==> src/rtl/noc_pkg.sv <==
// Shared NoC types and widths used by the port arbiter and its helpers.
// Latency: none (declarations only).
// Backpressure: not applicable.
package noc_pkg;

  typedef enum logic {ARB_IDLE, ARB_LOCKED} arb_state_e;

  localparam int NOC_FLIT_W = 32;

endpackage

==> src/rtl/noc_rr_pick.sv <==
// Round-robin pick: first requester at or after ptr, searching in modular order.
// Latency: purely combinational.
// Backpressure: none; the caller decides whether to act on the grant.
module noc_rr_pick #(
  parameter  int N  = 4,
  localparam int PW = $clog2(N)
) (
  input  logic [N-1:0]  req,
  input  logic [PW-1:0] ptr,
  output logic          gnt_vld,
  output logic [PW-1:0] gnt_idx
);

  logic [2*N-1:0] dbl;
  logic [2*N-1:0] masked;
  logic           found;

  // Duplicate the request vector, hide requesters below ptr in the lower copy,
  // then take the lowest set bit; the upper copy supplies the wrapped-around part.
  always_comb begin
    dbl     = {req, req};
    masked  = '0;
    gnt_idx = '0;
    found   = 1'b0;
    for (int k = 0; k < 2*N; k++) begin
      masked[k] = dbl[k] && (k >= int'(ptr));
    end
    for (int k = 0; k < 2*N; k++) begin
      if (!found && masked[k]) begin
        found   = 1'b1;
        gnt_idx = (k >= N) ? PW'(k - N) : PW'(k);
      end
    end
  end

  assign gnt_vld = |req;

endmodule

==> src/rtl/noc_port_arbiter.sv <==
// Packet-aware round-robin arbiter sharing one output link among NUM_IN show-ahead FIFOs.
// Latency: 1 cycle from FIFO head to out_valid; 1 flit/cycle sustained.
// Backpressure: no pop while out_valid && !out_ready; output register holds stable.
module noc_port_arbiter
  import noc_pkg::*;
#(
  parameter  int NUM_IN = 4,
  parameter  int WIDTH  = NOC_FLIT_W,
  localparam int IW     = $clog2(NUM_IN)
) (
  input  logic                    clk,
  input  logic                    rst,
  input  logic [NUM_IN*WIDTH-1:0] src_data,
  input  logic [NUM_IN-1:0]       src_tail,
  input  logic [NUM_IN-1:0]       src_empty,
  output logic [NUM_IN-1:0]       src_rd_en,
  output logic [WIDTH-1:0]        out_data,
  output logic                    out_tail,
  output logic                    out_valid,
  input  logic                    out_ready,
  output logic [IW-1:0]           grant_id,
  output logic                    locked
);

  arb_state_e        state;
  arb_state_e        state_nxt;
  logic [IW-1:0]     rr_ptr;
  logic [IW-1:0]     owner;
  logic              load_ok;
  logic              gnt_vld;
  logic [IW-1:0]     gnt_idx;
  logic              pop;
  logic [IW-1:0]     pop_idx;
  logic [WIDTH-1:0]  sel_data;
  logic              sel_tail;

  // Explicit wrap so non-power-of-2 port counts never point past the last port.
  function automatic logic [IW-1:0] wrap_inc(input logic [IW-1:0] v);
    return (v == IW'(NUM_IN - 1)) ? '0 : v + 1'b1;
  endfunction

  assign load_ok = !out_valid || out_ready;
  assign locked  = (state == ARB_LOCKED);

  noc_rr_pick #(.N(NUM_IN)) u_pick (
    .req     (~src_empty),
    .ptr     (rr_ptr),
    .gnt_vld (gnt_vld),
    .gnt_idx (gnt_idx)
  );

  // FSM next state and pop decision; a pop always coincides with an output load.
  always_comb begin
    state_nxt = state;
    pop       = 1'b0;
    pop_idx   = owner;
    if (!rst) begin
      case (state)
        ARB_IDLE: begin
          if (load_ok && gnt_vld) begin
            pop     = 1'b1;
            pop_idx = gnt_idx;
            if (!src_tail[gnt_idx]) state_nxt = ARB_LOCKED;
          end
        end
        ARB_LOCKED: begin
          // Owner running dry mid-packet leaves a bubble; nobody else may cut in.
          if (load_ok && !src_empty[owner]) begin
            pop     = 1'b1;
            pop_idx = owner;
            if (src_tail[owner]) state_nxt = ARB_IDLE;
          end
        end
        default: state_nxt = ARB_IDLE;
      endcase
    end
  end

  // One-hot pop strobe and head-flit mux for the selected port.
  always_comb begin
    src_rd_en = '0;
    sel_data  = '0;
    sel_tail  = 1'b0;
    for (int i = 0; i < NUM_IN; i++) begin
      if (pop_idx == IW'(i)) begin
        src_rd_en[i] = pop;
        sel_data     = src_data[i*WIDTH +: WIDTH];
        sel_tail     = src_tail[i];
      end
    end
  end

  // State register, round-robin pointer, owner and registered output stage.
  always_ff @(posedge clk) begin
    if (rst) begin
      state     <= ARB_IDLE;
      rr_ptr    <= '0;
      owner     <= '0;
      out_valid <= 1'b0;
      out_data  <= '0;
      out_tail  <= 1'b0;
      grant_id  <= '0;
    end else begin
      state <= state_nxt;
      if (pop) begin
        out_valid <= 1'b1;
        out_data  <= sel_data;
        out_tail  <= sel_tail;
        grant_id  <= pop_idx;
        if (state == ARB_IDLE) owner <= pop_idx;
        // Pointer moves only when a packet completes.
        if (sel_tail) rr_ptr <= wrap_inc(pop_idx);
      end else if (out_ready) begin
        out_valid <= 1'b0;
      end
    end
  end

endmodule

==> config.mk <==
export PLATFORM = ihp-sg13g2
export DESIGN_NAME = noc_port_arbiter
export DESIGN_NICKNAME = d
export VERILOG_FILES = /design/src/rtl/noc_pkg.sv /design/src/rtl/noc_rr_pick.sv /design/src/rtl/noc_port_arbiter.sv
export SDC_FILE = /design/constraint.sdc
export NUM_CORES = 1
export LEC_CHECK = 0
export ABC_AREA = 1
export BUFFER_PORTS_ARGS = -buffer_cell sg13g2_buf_2
export CAP_MARGIN = 20
export CORE_MARGIN = 24
export CORE_UTILIZATION = 50
export CTS_CLUSTER_SIZE = 5
export DETAILED_ROUTE_END_ITERATION = 7
export HOLD_SLACK_MARGIN = 0.08
export PLACE_DENSITY = 0.9
export SLEW_MARGIN = 20
export SYNTH_ARGS = -nofsm -noshare
export SYNTH_HDL_FRONTEND = slang
export SYNTH_SLANG_ARGS = --single-unit
==> constraint.sdc <==
create_clock -name clk -period 2.4 [get_ports clk]
set_input_delay 0 -clock clk [delete_from_list [all_inputs] [get_ports clk]]
set_output_delay 0 -clock clk [all_outputs]
set_load 0.02 [all_outputs]
Word-level counts from Yosys, hierarchy flattened
Index checks and enable logic that the tools add are counted.

Register bits after elaboration: 41.

$add $sub $neg: 1. Magnitude comparators: 5. Equal/unequal tests: 3. Multiplexer cells: 47. Bitwise operators: 2. Reductions and logical operators: 27.

Operators by type and width (count): 32-bit two-way mux (4); 1-bit two-way mux (28); 2-bit two-way mux (9); 1-bit logical AND (12); 1-bit zero test (9); 1-bit binary-select mux with 2-bit select (3); 2-bit by 3-bit less-than comparator with 1-bit output (second input constant) (2); 2-bit == test (second input constant) (2); 1-bit by 2-bit >= comparator with 1-bit output (first input constant) (2); 4-bit inverter (1); 1-bit case mux with 2 select lines (2); 2-bit case mux with 2 select lines (1); 2-bit AND reduction (2); 4-bit OR reduction (1); 2-bit by 1-bit adder with 2-bit output (second input constant) (1); 2-bit by 1-bit == test with 1-bit output (second input constant) (1); 2-bit >= comparator (first input constant) (1); 2-bit zero test (1); 2-bit nonzero test (1); 1-bit logical OR (1); 1-bit inverter (1).

Logic depth before layout (Yosys ltp)
Gate-level depths: netlist of the first run.

Depth in word-level cells: 33. Gate-level depth with buffers: 15. Gate-level depth less buffers: 14.

Hierarchy
A second synthesis of the first run with hierarchy kept.

Cell total of the unflattened synthesis: 396. Area total of the unflattened synthesis: 5637.1 um2.

By module, submodules not included: noc_port_arbiter (instances 1, cells an instance 377, area each 5482.9 um2, seq. area each 2008.5 um2); noc_rr_pick (instances 1, cells an instance 19, area each 154.2 um2, seq. area each 0.0 um2).

Worst setup path before layout of the first run
No wires, ideal clock.

Kind: register to register. From: reg state, in the netlist locked. To: reg out_data[24]. Library setup time: 127 ps. Arrival time: 1183 ps. Setup slack: 1089 ps. Cell stages (with the launch flop): 13. Buffers on the path: 2. Period minus slack after synthesis: 1311 ps. Cells stage by stage: dfrbpq_1 > nor2_2 > nand2_1 > nor2_2 > inv_2 > nand2_2 > nand2_2 > nand2_1 > buf_4 > buf_8 > nor2b_1 > nor4_1 > a21oi_1.

Word-level cells in the longest chain between the ends: 8.

RTL lines: start, declared (line noc_port_arbiter.sv:25) `arb_state_e state;`; start signal, assigned (line noc_port_arbiter.sv:104) `state <= state_nxt;`; 1-bit inverter; 2-bit case mux with 2 select lines (line noc_port_arbiter.sv:58) `case (state)`; 2-bit two-way mux (line noc_port_arbiter.sv:57) `if (!rst) begin`; 2-bit zero test (line noc_port_arbiter.sv:85) `if (pop_idx == IW'(i)) begin`; 32-bit two-way mux (4 in series) (line noc_port_arbiter.sv:85); end signal, assigned (line noc_port_arbiter.sv:107) `out_data <= sel_data;`; end, declared (line noc_port_arbiter.sv:17) `output logic [WIDTH-1:0] out_data,`.

Parallel ways exist; a longest one is shown, timed or not. A chain may end at the register's enable or synchronous reset.

Worst setup path after layout of the first run
From: in out_ready. To: reg out_data[30].

Word-level cells in the longest chain between the ends: 10.

RTL lines: start, declared (line noc_port_arbiter.sv:20) `input logic out_ready,`; 1-bit logical OR (*) (line noc_port_arbiter.sv:42) `assign load_ok = !out_valid || out_ready;`; 1-bit logical AND (line noc_port_arbiter.sv:60) `if (load_ok && gnt_vld) begin`; 2-bit two-way mux (line noc_port_arbiter.sv:60); 2-bit case mux with 2 select lines (line noc_port_arbiter.sv:58); 2-bit two-way mux (line noc_port_arbiter.sv:57); 2-bit zero test (line noc_port_arbiter.sv:85); 32-bit two-way mux (4 in series) (line noc_port_arbiter.sv:85).

Every way passes the cells marked *; elsewhere a longest branch is shown, timed or not.

==> flow_summary_export.csv, run 1 <==
group,metric,value,unit
synth,synth_area_per_cell,13.4,sq um
pwr,power_density,340,nW/um^2
routing,drc,0,
clock_tree,post_cts_resized,0,
grt,grt_max_degree,9,
synth,ys.flop_type,"dfrbpq_1",
clock_tree,clkLatencyLatePin,220,ps
setup_path,worstPathArrival,2250,ps
grt,grt_pass1_wl,25.3,mm
min_path,hold_path.startpoint,"src_data[45]",
synth,synthTopCellsByArea,"dfrbpq_1 (39%), nor2b_1 (19%), a21oi_1 (8.3%)",
floorplanning,rows,26,
timing,rsz0062_at_grt,"no",
routing,drt_first_pass_iters,5,
floorplanning,die_y,149,microns
synth,yosysMostFrequentCell,"nor2b_1",
grt,gr-total-overflow,0,
clock_tree,cts_hold_buf,32,
synth,ys_seq_area_frac,0.393,
setup_path,crit_start,"out_ready",
setup_path,critical_path_peak_fanout,8,
min_path,hp-class,"primary input to register",
timing,finalCritPeriodShare,0.895,
setup_path,crit_chain,"dlygate4sd3_1, buf_2, nand2b_1, nand2_1, nor2_2, inv_2, nand2_1, nand2_1, nand2_1, buf_1, buf_1, nor2b_1, nor4_1, dlygate4sd3_1, a21oi_1",
synth,synth_seq_cells,41,
timing,worstMarginPinSlew,239,ps
placed_design,dp.cells,610,
final_layout,syn_to_final_growth,51.3,%
synth,yosysWarnings,1,
routing,via_per_inst,5.55,
clock_tree,ctsHtreeMaxLevel,3,
grt,track_usage,0.105,
pwr,peakVddDrop,4180,uV
routing,drtAntennaViolNets,0,
clock_tree,cts_buffer_depth,2,
setup_path,endpoint_kind,"register",
clock_tree,cts_sinks,41,
synth,synthTopCellsByCount,"nor2b_1 (109), a21oi_1 (47), dfrbpq_1 (41)",
setup_path,startpoint_type,"primary input",
clock_tree,post-cts-setup-buffers,0,
timing,drv_slew,0,
floorplanning,start_util,0.516,
timing,period_minus_slack,2150,ps
job,cap_violations,0,
setup_path,crit_required,2500,ps
setup_path,reg2reg_slack,260,ps
setup_path,critical_path.max_stage_delay,400,ps
synth,ys_types,25,
floorplanning,nWellTaps,0,
final_layout,layout-drive-gt1-share,0.303,
floorplanning,coreArea,9910,sq um
synth,netlist_area,5110,sq um
pwr,p_total,2.63,mW
pwr,p_leak,195,nW
setup_path,r2r_start,"rr_ptr[1]",
clock_tree,clk_pin_slew_worst_paths,40,ps
clock_tree,numCtsBuffers,9,
setup_path,crit_type,"primary input to register",
timing,drv_fanout,0,
timing,finalSetupViolCount,0,
grt,grt_pass1_vias,3594,
timing,fin_skew,7.55,ps
floorplanning,dieWidth,149,microns
final_layout,fin_cells,660,
run_status,status,"complete, no violations",
synth,synth_top_area_frac,0.393,
timing,setup_tns,0,ps
placed_design,routabilityCongestion,0.599,
clock_tree,tritoncts,"built",
final_layout,n_antenna_cell,0,
timing,fmax,465,MHz
synth,yosysTopAreaCell,"dfrbpq_1",
placed_design,dp_hpwl,14.5,mm
timing,finalHoldViolCount,0,
routing,drt-metal2-wl,9.75,mm
setup_path,crit_top_cell,"nand2_1",
routing,wl_metal4,1.17,mm
routing,wire_per_inst,26.5,microns
setup_path,path_buf_inv,6,
setup_path,path_delay_family,"buffers and inverters",
routing,vias,3662,
grt,antenna_found_initial,0,
routing,wl_metal3,6.54,mm
synth,syn_inst,381,
routing,drtIter0Drc,365,
floorplanning,boundaryPins,180,
routing,totalWireLength,17.5,mm
timing,timing.hold.ws,91.6,ps
final_layout,fin_nets,794,
floorplanning,die_area,22200,sq um
placed_design,io_buffers,179,
clock_tree,cts-root-buf,"buf_4",
setup_path,crit_slowest_cell,"dlygate4sd3_1",
timing,max_slew_margin,0.905,
==> cell type report <==
| cell class | instances | area, sq um |
|---|---|---|
| Clock buffer | 9 | 131 |
| Clock inverter | 7 | 38.1 |
| Inverter | 18 | 111 |
| Multi-Input combinational cell | 299 | 2730 |
| Fill cell | 447 | 2180 |
| Sequential cell | 41 | 2010 |
| Timing Repair Buffer | 245 | 2410 |
| Tie cell | 41 | 298 |
==> kinds of logic after synthesis <==
kind of cell           share of synthesized area
and+or+nand+nor                            0.359
AOI/OAI and AO/OA                          0.176
DFF                                        0.393
buffers and inverters                     0.0706
other                                    0.00142
==> layout by cell type (no fill, tap or decap) <==
cell type and n:
dlygate4sd3_1 34, and2_1 2, buf_1 32, nor2_1 13, inv_1 22, dfrbpq_1 41
inv_4 2, a22oi_1 5, buf_2 179, a221oi_1 4, nor3_2 1, o21ai_1 40
nand2_1 31, inv_2 1, nor3_1 2, nor2b_1 109, nand2b_1 1, nor2_2 5
nand4_1 1, nand2_2 3, a21oi_1 47, nand3_1 9, nor4_1 26, buf_4 9
tiehi 41
==> per-layer routing <==
layer   track usage  vias up  share of wire
Metal5            0        -        0.00097
Metal4      0.00503        3          0.067
Metal3        0.139      172           0.37
Metal1            -     1840              -
Metal2        0.293     1647           0.56
==> final timing paths <==
kind / to / cells after the start
max reg2reg: out_data[30] / 13
min: out_data[13] / 4
max: out_data[30] / 15
min reg2reg: grant_id[0] / 2
==> worst min-delay path, delay by kind of cell <==
| kind | cells | cell delay [ps] |
|---|---|---|
| AOI/OAI and AO/OA | 2 | 120 |
| buffers and inverters | 1 | 50 |
| and+or+nand+nor | 1 | 80 |
==> flip-flops by register name, indices dropped and copies added, names as in the netlist <==
name	cells
out_data	32
out_tail	1
locked	1
owner	2
grant_id	2
out_valid	1
rr_ptr	2
==> power by group <==
| group | internal, mW | switching (mW) |
|---|---|---|
| Clock | 0.146 | 0.157 |
| Combinational | 0.480 | 0.634 |
| Sequential | 1.15 | 0.0679 |
==> metrics by stage <==
stage	setup slack (ps)	utilization	instance area, sq um
global route	72.1	0.780	7730
CTS	308	0.777	7700
finish	252	0.780	7730
detailed placement	587	0.707	7010
floorplan	1090	-	5400
global placement	705	0.707	7010
(Power assumes the default switching activity.)
==> inputs of run 2 (changes only) <==
Settings changed: ABC_AREA 1 to 0, CORE_UTILIZATION 50 to 47, PLACE_DENSITY 0.9 to 0.86.
Clock period 2.4 ns to 2.2 ns, I/O delays scaled along.
==> flow_summary_export.csv, run 2 <==
group,metric,value,unit
synth,yosysWarnings,1,
synth,synth_area_per_cell,15.9,sq um
floorplanning,die_y,152,microns
floorplanning,rows,26,
timing,fin_skew,3.68,ps
synth,netlist_area,5130,sq um
setup_path,crit_required,2320,ps
timing,drv_fanout,0,
pwr,p_sw,659,uW
synth,ys_seq_area_frac,0.392,
routing,drt_first_pass_iters,4,
routing,wire_per_inst,32.1,microns
timing,worst_slack,92.1,ps
setup_path,worstPathArrival,2230,ps
timing,timing.hold.ws,122,ps
synth,synth_seq_cells,41,
routing,drtIter0Drc,475,
grt,grt_pass1_wl,29.6,mm
min_path,hp-class,"primary input to register",
timing,max_slew_margin,0.907,
clock_tree,tritoncts,"built",
pwr,p_int,1.73,mW
placed_design,routabilityCongestion,0.633,
grt,grt_pass1_vias,3910,
floorplanning,dieWidth,152,microns
timing,finalCritPeriodShare,0.958,
floorplanning,start_util,0.501,
final_layout,fin_nets,776,
synth,synthTopCellsByArea,"dfrbpq_1 (39%), mux2_1 (13%), a221oi_1 (9.3%)",
clock_tree,cts-root-buf,"buf_4",
timing,period_minus_slack,2110,ps
setup_path,endpoint_kind,"register",
grt,gr-total-overflow,0,
final_layout,fillerInstances,377,
synth,syn_inst,322,
pwr,swShare,0.276,
timing,drv_slew,0,
final_layout,n_antenna_cell,0,
setup_path,crit_type,"register to register",
final_layout,syn_to_final_growth,62.9,%
timing,finalHoldViolCount,0,
pwr,clkPwrFrac,0.152,
grt,grt_max_degree,9,
clock_tree,cts_sinks,41,
routing,drc,0,
synth,synthTopCellsByCount,"a21oi_1 (42), dfrbpq_1 (41), inv_1 (37), mux2_1 (37), a221oi_1 (33)",
clock_tree,clkLatencyLatePin,230,ps
setup_path,critical_path_peak_fanout,7,
clock_tree,cts_buffer_depth,2,
routing,via_per_inst,6.23,
job,cap_violations,0,
pwr,peakVddDrop,3490,uV
timing,finalSetupViolCount,0,
final_layout,layout_common_cells,"buf_2 (187), dlygate4sd3_1 (65), inv_1 (44)",
run_status,status,"complete, no violations",
pwr,seqPwrFrac,0.489,
routing,vias,4001,
clock_tree,clk_pin_slew_worst_paths,50,ps
placed_design,dp.cells,548,
timing,worstMarginPinSlew,233,ps
synth,yosysMostFrequentCell,"a21oi_1",
setup_path,startpoint_type,"register",
placed_design,io_buffers,179,
synth,ys_types,31,
floorplanning,nWellTaps,0,
clock_tree,ctsHtreeMaxLevel,3,
pwr,power_density,286,nW/um^2
final_layout,final_common_cell,"buf_2",
final_layout,fin_cells,642,
final_layout,largest_reg_flops,32,
synth,yosysTopAreaCell,"dfrbpq_1",
floorplanning,boundaryPins,180,
placed_design,dp_hpwl,14.7,mm
final_layout,fin_area,8350,sq um
floorplanning,coreArea,10200,sq um
placed_design,pre_cts_ws,467,ps
synth,ys.flop_type,"dfrbpq_1",
routing,totalWireLength,20.6,mm
pwr,p_total,2.38,mW
grt,track_usage,0.115,
synth,synth_top_area_frac,0.392,
floorplanning,die_area,23200,sq um
grt,antenna_found_initial,0,
final_layout,layout-drive-gt1-share,0.316,
pwr,comb_power_share,0.359,
placed_design,place_area,7000,sq um
routing,drtAntennaViolNets,0,
pwr,p_leak,197,nW
final_layout,top_register,"out_data",
timing,fmax,474,MHz
clock_tree,numCtsBuffers,9,
[run 2: layer usage]
metal	share of wire	GRT usage	wire, microns
Metal5	0.0015	0	31
Metal3	0.37	0.148	7600
Metal4	0.10	0.0162	2100
Metal2	0.53	0.317	10900
[run 2: worst paths after layout]
kind	start	to	slack [ps]	cells after the start
setup / recovery	rr_ptr[1]	out_data[24]	90	10
hold / removal	src_tail[3]	locked	120	5
setup reg to reg	rr_ptr[1]	out_data[24]	90	10
hold reg to reg	out_tail	out_tail	310	2
[run 2: metrics by stage]
| step | utilization | setup TNS [ps] |
|---|---|---|
| 2_1_floorplan | - | 0 |
| 3_3_place_gp | 0.684 | 0 |
| 3_5_place_dp | 0.684 | 0 |
| 4_1_cts | 0.804 | 0 |
| 5_1_grt | 0.815 | -219 |
| 6_report | 0.815 | 0 |
[run 2: worst max-delay path, stage by stage, from the launching register on]
cell and delay, ps:
dfrbpq_1 220, mux2_1 150, or2_1 80, nand3_1 150, o21ai_1 230, buf_1 220, buf_2 190, mux2_1 190
a22oi_1 90, a221oi_1 80, dlygate4sd3_1 400
[run 2: timing repair]
item / CTS / global route
gates resized for setup: 0 / 5
endpoints found under the setup margin: 0 / 24
endpoints found under the hold margin: 33 / 0
setup buffers: 0 / 13
hold buffers: 65 / 0
[run 2: cell type report]
type	count	area, sq um	share of cell area
Timing Repair Buffer	294	3090	0.370
Multi-Input combinational cell	213	2590	0.310
Sequential cell	41	2010	0.241
Tie cell	41	298	0.0356
Inverter	37	201	0.0241
Clock buffer	9	131	0.0156
Clock inverter	7	38.1	0.00456
[run 2: kinds of logic (layout without fill, tap and decap cells)]
kind of cell    count (synthesis)  in the layout  synth area share
other cells                     1             41           0.00142
compound gates                125            125             0.269
buf+inv                        67            347             0.105
flops                          41             41             0.392
mux                            38             38             0.138
simple gates                   50             50            0.0942
[run 2: power by group through the flow]
stage	Clock, mW	Combinational [mW]	Sequential [mW]
CTS	0.360	0.800	1.16
global placement	0	0.658	1.17
floorplan	0	0.392	1.22
finish	0.361	0.856	1.17
detailed placement	0	0.677	1.18
global route	0.395	0.920	1.17
==> inputs of run 3 (changes only) <==
Settings changed: GPL_TIMING_DRIVEN set to 0.
==> flow_summary_export.csv, run 3 (same netlist as run 2, synthesis figures left out) <==
group,metric,value,unit
routing,drt_first_pass_iters,5,
final_layout,layout-drive-gt1-share,0.319,
timing,finalHoldViolCount,0,
final_layout,fillerInstances,369,
timing,drv_fanout,0,
final_layout,syn_to_final_growth,66.1,%
placed_design,routabilityCongestion,0.637,
final_layout,fin_util,0.831,
pwr,p_leak,193,nW
final_layout,n_antenna_cell,0,
routing,vias,4236,
setup_path,endpoint_kind,"output pin",
routing,drc,0,
timing,worstMarginPinSlew,302,ps
timing,finalSetupViolCount,0,
routing,totalWireLength,22.7,mm
timing,finalCritPeriodShare,0.941,
setup_path,critical_path_peak_fanout,8,
routing,drtAntennaViolNets,0,
timing,period_minus_slack,2070,ps
routing,drtIter0Drc,500,
floorplanning,rows,26,
final_layout,fin_cells,652,
setup_path,r2r_start,"owner[0]",
floorplanning,die_y,152,microns
grt,antenna_found_initial,0,
final_layout,layout_common_cells,"buf_2 (189), dlygate4sd3_1 (66), inv_1 (44)",
grt,grt_pass1_wl,32.4,mm
final_layout,fin_area,8510,sq um
floorplanning,nWellTaps,0,
grt,grt_max_degree,9,
pwr,p_total,2.39,mW
setup_path,crit_required,2200,ps
setup_path,reg2reg_slack,130,ps
timing,max_slew_margin,0.880,
final_layout,final_common_cell,"buf_2",
floorplanning,coreArea,10200,sq um
floorplanning,start_util,0.501,
timing,drv_slew,0,
pwr,power_density,281,nW/um^2
clock_tree,cts-root-buf,"buf_4",
setup_path,worstRegToRegCells,11,
setup_path,worstPathArrival,2070,ps
floorplanning,dieWidth,152,microns
routing,drt-metal2-wl,11.7,mm
timing,fmax,483,MHz
setup_path,regToRegEndpoint,"out_data[4]",
routing,wl_metal3,8.16,mm
routing,via_per_inst,6.50,
routing,wl_metal4,2.54,mm
timing,setup_tns,0,ps
clock_tree,ctsHtreeMaxLevel,3,
placed_design,dp_hpwl,16.0,mm
setup_path,crit_type,"register to output pin",
floorplanning,die_area,23200,sq um
final_layout,largest_reg_flops,32,
clock_tree,clk_pin_slew_worst_paths,50,ps
timing,timing.hold.ws,104,ps
grt,grt_pass1_vias,4022,
placed_design,io_buffers,178,
final_layout,multi_input_area,2570,sq um
clock_tree,cts_buffer_depth,2,
placed_design,place_area,7230,sq um
pwr,peakVddDrop,3400,uV
clock_tree,tritoncts,"built",
min_path,hold_path_end,"out_data[26]",
timing,rsz0062_at_grt,"no",
clock_tree,numCtsBuffers,9,
routing,wire_per_inst,34.8,microns
job,cap_violations,0,
final_layout,seqCellArea,2010,sq um
min_path,hold_path.startpoint,"src_data[58]",
timing,fin_skew,2.81,ps
clock_tree,cts_sinks,41,
placed_design,dp.cells,568,
min_path,hold_path_depth,4,
clock_tree,clkLatencyLatePin,230,ps
run_status,status,"complete, no violations",
final_layout,top_register,"out_data",
setup_path,startpoint_type,"register",
final_layout,fin_nets,786,
placed_design,pre_cts_ws,-105,ps
grt,track_usage,0.127,
floorplanning,boundaryPins,180,
grt,gr-total-overflow,0,
timing,worst_slack,130,ps
min_path,hp-class,"primary input to register",
==> run 3: layer usage <==
metal | part of all wire | GRT usage | up-vias
Metal4 | 0.11 | 0.0158 | 26
Metal3 | 0.36 | 0.160 | 339
Metal1 | - | - | 1850
Metal2 | 0.52 | 0.355 | 2021
Metal5 | 0.013 | 0.00332 | -
==> run 3: final cells by class <==
type / count / area share
plain buffers: 30 / 0.0397
clock buffers: 9 / 0.0153
clock inverters: 7 / 0.00448
inverters: 37 / 0.0237
multi-input cells: 213 / 0.302
flip-flops and latches: 41 / 0.236
tie cells: 41 / 0.0350
repair buffers: 274 / 0.344
==> run 3: worst max-delay path, stage by stage, from the launching register on <==
cell      delay, ps
dfrbpq_1        180
buf_4            90
buf_2           120
mux4_1          260
mux2_1          150
or3_1           130
buf_2           100
buf_2           100
buf_2           130
buf_1           130
buf_2           140
nor3_1          150
buf_2           150
==> run 3: worst max-delay path by stage <==
| stage | start | endpoint | slack [ps] | cells after the start |
|---|---|---|---|---|
| 2_1_floorplan | locked | out_data[12] | 820 | 9 |
| 3_3_place_gp | owner[0] | out_data[14] | 640 | 8 |
| 3_5_place_dp | locked | out_data[23] | -110 | 12 |
| 4_1_cts | rst | rr_ptr[1] | 40 | 14 |
| 5_1_grt | rr_ptr[1] | out_data[4] | 10 | 9 |
| 6_report | owner[0] | src_rd_en[2] | 130 | 12 |
==> run 3: power by group <==
| part | switching (mW) | internal [mW] |
|---|---|---|
| combinational | 0.450 | 0.417 |
| sequential | 0.0382 | 1.13 |
| clock | 0.197 | 0.160 |
==> run 3: repair_timing <==
item | 4_1_cts | 5_1_grt
endpoints found under the setup margin | 21 | 26
hold endpoints to repair | 35 | 0
gates resized for setup | 1 | 6
setup buffers | 0 | 2
hold buffers | 66 | 0
pin swaps | 0 | 1
